### src/rtl/bitvault_host_ctrl.sv
// Initiator-side controller for a BitVault register file: one request in, one memory access, one response out.
// Optional bulk clear of every entry is built when BITVAULT_HOST_CLEAR_EN is defined.
module bitvault_host_ctrl #(
    parameter int ADDR_W = 2,
    parameter int DATA_W = 8
) (
    input  logic              clk,
    input  logic              rst_n,
    input  logic              req_valid,
    output logic              req_ready,
    input  logic              req_write,
    input  logic [ADDR_W-1:0] req_addr,
    input  logic [DATA_W-1:0] req_wdata,
    output logic              rsp_valid,
    input  logic              rsp_ready,
    output logic              rsp_write,
    output logic [DATA_W-1:0] rsp_rdata,
`ifdef BITVAULT_HOST_CLEAR_EN
    input  logic              clr_start,
    output logic              clr_busy,
`endif
    output logic              mem_we,
    output logic [ADDR_W-1:0] mem_addr,
    output logic [DATA_W-1:0] mem_wdata,
    input  logic [DATA_W-1:0] mem_rdata
);

    typedef enum logic [2:0] {
        IDLE,
        WR,
        RD,
        RD_CAP,
        RESP
`ifdef BITVAULT_HOST_CLEAR_EN
        , CLR
`endif
    } state_t;

    state_t state, state_nxt;
    logic   accept;

    // NOTE: state registers use non-blocking assignments so every flop samples pre-edge values.
    always_ff @(posedge clk or negedge rst_n) begin
        if (!rst_n) state <= IDLE;
        else        state <= state_nxt;
    end

    // NOTE: every output of this block gets a default first, so no path can infer a latch.
    always_comb begin
        state_nxt = state;
        accept    = 1'b0;
        case (state)
            IDLE: begin
`ifdef BITVAULT_HOST_CLEAR_EN
                if (clr_start) state_nxt = CLR;
                else
`endif
                if (req_valid) begin
                    accept    = 1'b1;
                    state_nxt = req_write ? WR : RD;
                end
            end
            WR:     state_nxt = RESP;
            RD:     state_nxt = RD_CAP;
            RD_CAP: state_nxt = RESP;
            RESP:   if (rsp_ready) state_nxt = IDLE;
`ifdef BITVAULT_HOST_CLEAR_EN
            CLR:    if (mem_addr == '1) state_nxt = IDLE;
`endif
            default: state_nxt = IDLE;
        endcase
    end

    // Decoded straight from the state register so reset drops mem_we without waiting for an edge.
    always_comb begin
        req_ready = (state == IDLE);
        rsp_valid = (state == RESP);
        mem_we    = (state == WR);
`ifdef BITVAULT_HOST_CLEAR_EN
        req_ready = (state == IDLE) && !clr_start;
        mem_we    = (state == WR) || (state == CLR);
        clr_busy  = (state == CLR);
`endif
    end

    always_ff @(posedge clk or negedge rst_n) begin
        if (!rst_n) begin
            mem_addr  <= '0;
            mem_wdata <= '0;
            rsp_rdata <= '0;
            rsp_write <= 1'b0;
        end else begin
            if (accept) begin
                mem_addr  <= req_addr;
                mem_wdata <= req_wdata;
            end
            case (state)
                WR: begin
                    rsp_rdata <= mem_wdata;
                    rsp_write <= 1'b1;
                end
                RD_CAP: begin
                    rsp_rdata <= mem_rdata;
                    rsp_write <= 1'b0;
                end
`ifdef BITVAULT_HOST_CLEAR_EN
                IDLE: if (state_nxt == CLR) begin
                    mem_addr  <= '0;
                    mem_wdata <= '0;
                end
                CLR: if (mem_addr != '1) mem_addr <= mem_addr + ADDR_W'(1);
`endif
                default: ;
            endcase
        end
    end

endmodule

### config.mk
export PLATFORM = asap7
export DESIGN_NAME = bitvault_host_ctrl
export DESIGN_NICKNAME = d
export VERILOG_FILES = /design/src/rtl/bitvault_host_ctrl.sv
export SDC_FILE = /design/constraint.sdc
export NUM_CORES = 1
export LEC_CHECK = 0
export BUFFER_PORTS_ARGS = -buffer_cell BUFx4_ASAP7_75t_R
export CAP_MARGIN = 30
export CORE_ASPECT_RATIO = 1.4
export CORE_MARGIN = 1
export CORE_UTILIZATION = 56
export CORNER = TC
export CTS_BUF_LIST = BUFx4_ASAP7_75t_R BUFx8_ASAP7_75t_R
export DETAILED_ROUTE_END_ITERATION = 8
export GPL_TIMING_DRIVEN = 1
export PLACE_DENSITY_LB_ADDON = 0.2
export SLEW_MARGIN = 40
export SYNTH_ARGS = -nofsm -noshare
export SYNTH_HDL_FRONTEND = slang
export SYNTH_SLANG_ARGS = --single-unit
export TNS_END_PERCENT = 30
### constraint.sdc
# times in ps, capacitances in fF
create_clock -name clk -period 560 [get_ports clk]
set_input_delay 28 -clock clk [delete_from_list [all_inputs] [get_ports clk]]
set_output_delay 28 -clock clk [all_outputs]
set_load 2 [all_outputs]
Word level (Yosys, flattened, before mapping)
Index checks and enable logic that the tools add are counted.
Word-level totals
  ROM bits: 0
  bits in latches: 0
  input bits: 23
  RAM bits: 0
  output and inout port bits: 22
  memories kept: 0
  bits in registers: 22
Cells by class
  multiply operators: 0
  equality and inequality tests: 6
  muxes and demuxes: 8
  order comparisons: 0
  reduce and logical (&&, ||, !) cells: 4
  $add $sub $neg: 0
  bitwise logic cells: 0
  shift-type cells: 0
  divide/modulo/power cells: 0
Operators with widths (number)
  8-bit case mux with 2 select lines: 1
  3-bit case mux with 4 select lines: 1
  3-bit by 2-bit equality test with 1-bit output, second input constant: 2
  3-bit 2-to-1 mux: 2
  3-bit by 1-bit equality test with 1-bit output, second input constant: 1
  3-bit equality test, second input constant: 1
  3-bit logical NOT: 1
  1-bit 2-to-1 mux: 2
  2-bit 2-to-1 mux: 1
  2-bit by 1-bit != test with 1-bit output, second input constant: 1
  2-bit != test, second input constant: 1
  1-bit case mux with 2 select lines: 1
  2-bit AND reduction: 1
  2-bit nonzero test: 1
  2-bit OR reduction: 1

Depth between registers and ports, before layout
  word-level depth: 3
  depth in mapped cells: 5

Worst setup path after synthesis
OpenSTA, ideal clock, no wires.
  kind: register to register
  start point: register state[0]
  end point: register state[2]
  required time: 540.8 ps
  cell stages (with the launch flop): 5
  slack: 371.2 ps
  arrival: 169.7 ps
  period minus slack after synthesis: 188.8 ps
  cell sequence: DFFASRHQNx1 > INVx1 > AND2x2 > BUFx2 > AO21x1
Between the ends
  word-level cells in the longest chain between the ends: 3
  elaborated cells between the ends (all ways): 10
  classes of those cells: eq/ne: 6; mux: 1; reduce/logical: 3
RTL lines
  from (decl): line 39  | state_t state, state_nxt;
  from (signal assigned): line 45  | else state <= state_nxt;
  3-bit by 1-bit equality test with 1-bit output, or another cell as far along: line 52  | case (state)
  2-bit OR reduction (no line), or another cell as far along
  3-bit case mux with 4 select lines or 2-bit AND reduction (tied branches)
Several ways; a longest one is shown, not always the timed one.
A chain may end at the register's enable or synchronous reset.

Worst setup path after layout
  start point: register state[1]
  end point: register mem_wdata[5]
Between the ends
  word-level cells in the longest chain between the ends: 2
RTL lines
  3-bit logical NOT: line 52
  1-bit 2-to-1 mux: line 52
  to (signal assigned): line 95  | mem_wdata <= req_wdata;
  to (decl): line 24  | output logic [DATA_W-1:0] mem_wdata,
Every way passes these cells.

==> impl_metrics.yaml <==
logic_synthesis:
  synth_seq_cells: 22
  ys_warn_count: 1
  synth_area_sq_um: 16.1
  synthCells: 118
  yosysSeqAreaShare: 0.519
  synth_cell_types: 14
  avgSynthCellArea_sq_um: 0.136
die:
  start_util: 0.577
  row_count: 23
  die_w_um: 6.53
  die_height_um: 8.34
  fp.coreArea_sq_um: 27.8
  ios: 45
  die_area_sq_um: 54.4
detailed_routing:
  drtIter0Drc: 7
  ant_nets: 0
  dr.pass1.iters: 2
  drt_wl_total_um: 304
  avgViaCountPerCell: 5.17
  wl_per_cell_um: 1.29
  vias: 1220
  drc: 0
pwr:
  leakage_nw: 15.8
  pwr-share-seq: 0.380
  pwr_density_cell_nw_per_um2: 12300
  p_sw_frac: 0.383
  switching_power_w: 0.000109
  p_int_w: 0.000176
  irDropWorstVdd_uv: 6360
  clockPowerShare: 0.089
  comb_power_share: 0.531
layout:
  num_antenna_cells: 0
  stdcell_count: 236
  layout-area-overhead-vs-synth_pct: 44.8
  layout_common_cells: "BUFx4, INVx1, AO21x1, DFFASRHQNx1, TIEHIx1"
  final_common_cell: "BUFx4"
  nNetsFinal: 214
  drive_gt1_frac: 0.358
worst_setup_path:
  slowest_delay_ps: 130
  slowest_stage: "DFFASRHQNx1"
  worstPathMaxFanout: 21
  worst-setup-path-type: "register to register"
  endpoint_kind: "register"
  cp-start-kind: "register"
  crit_chain: "AND4x1 > NOR2x1 > AO21x1"
  required_ps: 608
  cp.arrival_ps: 363
timing:
  fmax_ghz: 3.18
  max_slew.worst_pin.slew_ps: 171
  setup_viol: 0
  timing.final.crit_share: 0.562
  rsz0062_at_grt: "false"
  timing.final.max_slew_violations: 0
  hold_slack_ps: 0.729
  skew_ps: 3.20
  maxSlewHeadroom: 0.466
  setup_tns_ps: 0
  finalCriticalPeriod_ps: 314
  setup_slack_ps: 246
  hold_viol_final: 0
clocking:
  cts_setup_buffers: 0
  clock_path_buffers: 2
  numCtsBuffers: 3
  htreeDepth: 1
  root_buffer: "BUFx4"
  cts_sinks: 22
  path_clk_slew_ps: 25
  clock_latency_ps: 54
  cts_tree: "built"
place:
  pre_cts_ws_ps: 250
  placed_cells: 222
  place_hpwl_um: 245
  portBuffers: 44
  place.gp.congestion: 0.492
global_routing:
  grt_pass1_vias: 1208
  grt-ovfl-total: 0
  grt_max_degree: 23
  grt_pass1_wl_um: 503
  grt.total_usage: 0.0724
hold_path:
  hold_path_class: "input pin to register"
status:
  status: "complete, no violations"
run:
  cap_violations: 0
[registers in the layout (all words and copies together) (netlist names)]
| register | flops |
|---|---|
| rsp_rdata | 8 |
| mem_addr | 2 |
| mem_wdata | 8 |
| rsp_write | 1 |
| state | 3 |
[metal layers]
metal	vias to the layer above	global-route usage	wire length, um
M6	0	0	0
M5	0	0.0348	25
M2	619	0.126	89
M4	29	0.0365	36
M3	84	0.156	153
M1	488	-	-
M7	-	0	0
[worst max-delay path: cells and delay by family, from the launching register on]
kind            cells  cell delay [ps]
flops               1              130
compound gates      1               27
simple gates        2              146
[synth_stat cells]
| cell type | count | area share |
|---|---|---|
| AND2x2 | 1 | 0.0054 |
| AND3x1 | 5 | 0.027 |
| AND4x1 | 1 | 0.0064 |
| AO21x1 | 22 | 0.12 |
| AOI21x1 | 8 | 0.058 |
| BUFx2 | 5 | 0.023 |
| BUFx6f | 2 | 0.018 |
| DFFASRHQNx1 | 22 | 0.52 |
| INVx1 | 23 | 0.063 |
| INVx2 | 1 | 0.0036 |
| NAND2x1 | 1 | 0.0054 |
| NOR2x1 | 18 | 0.098 |
| OA21x2 | 8 | 0.051 |
| TIEHIx1 | 1 | 0.0027 |
[metrics by stage]
stage	power [W]	util	area, sq um
detailed placement	0.000261	0.796	22.2
CTS	0.000286	0.828	23.1
global route	0.000297	0.836	23.3
floorplan	0.000216	-	17.0
global placement	0.000258	0.796	22.2
finish	0.000285	0.836	23.3
[what timing repair did]
| item | in CTS | in global routing |
|---|---|---|
| hold buffers | 7 | 3 |
| resized for setup | 0 | 0 |
| hold endpoints to repair | 27 | 3 |
[final timing paths]
path                         startpoint      endpoint  slack [ps]  depth (start not counted)
min in group asynchronous         rst_n  mem_wdata[1]          20                          3
setup / recovery               state[1]  mem_wdata[5]         246                          3
hold / removal             req_wdata[2]  mem_wdata[2]         0.7                          2
max in group asynchronous         rst_n  rsp_rdata[7]         515                          3
hold reg to reg            rsp_rdata[3]  rsp_rdata[3]          69                          2
setup reg to reg               state[1]  mem_wdata[5]         246                          3
[power groups by stage]
stage / combinational, W / clock, W / sequential [W]
floorplan: 0.000119 / 0 / 0.0000968
detailed placement: 0.000151 / 0 / 0.000110
CTS: 0.000152 / 0.0000254 / 0.000108
global route: 0.000160 / 0.0000266 / 0.000111
finish: 0.000152 / 0.0000253 / 0.000108
global placement: 0.000149 / 0 / 0.000109
[area by class of cell]
| class | count | area (sq um) |
|---|---|---|
| Clock buffer | 3 | 0.306 |
| Timing Repair Buffer | 54 | 5.22 |
| Tie cell | 22 | 0.962 |
| Tap cell | 46 | 1.34 |
| Multi-Input combinational cell | 64 | 5.96 |
| Fill cell | 136 | 4.56 |
| Inverter | 24 | 1.06 |
| Clock inverter | 1 | 0.0729 |
| Sequential cell | 22 | 8.34 |
[logic make-up (layout without fill, tap and decap cells)]
logic type,count (synthesis),in the layout,share of synthesized area
buffers and inverters,31,82,0.107
AND/OR/NAND/NOR,26,26,0.142
AO/OA/AOI/OAI,38,38,0.229
other,1,22,0.00272
flip-flops,22,22,0.519
(Power assumes the default switching activity.)
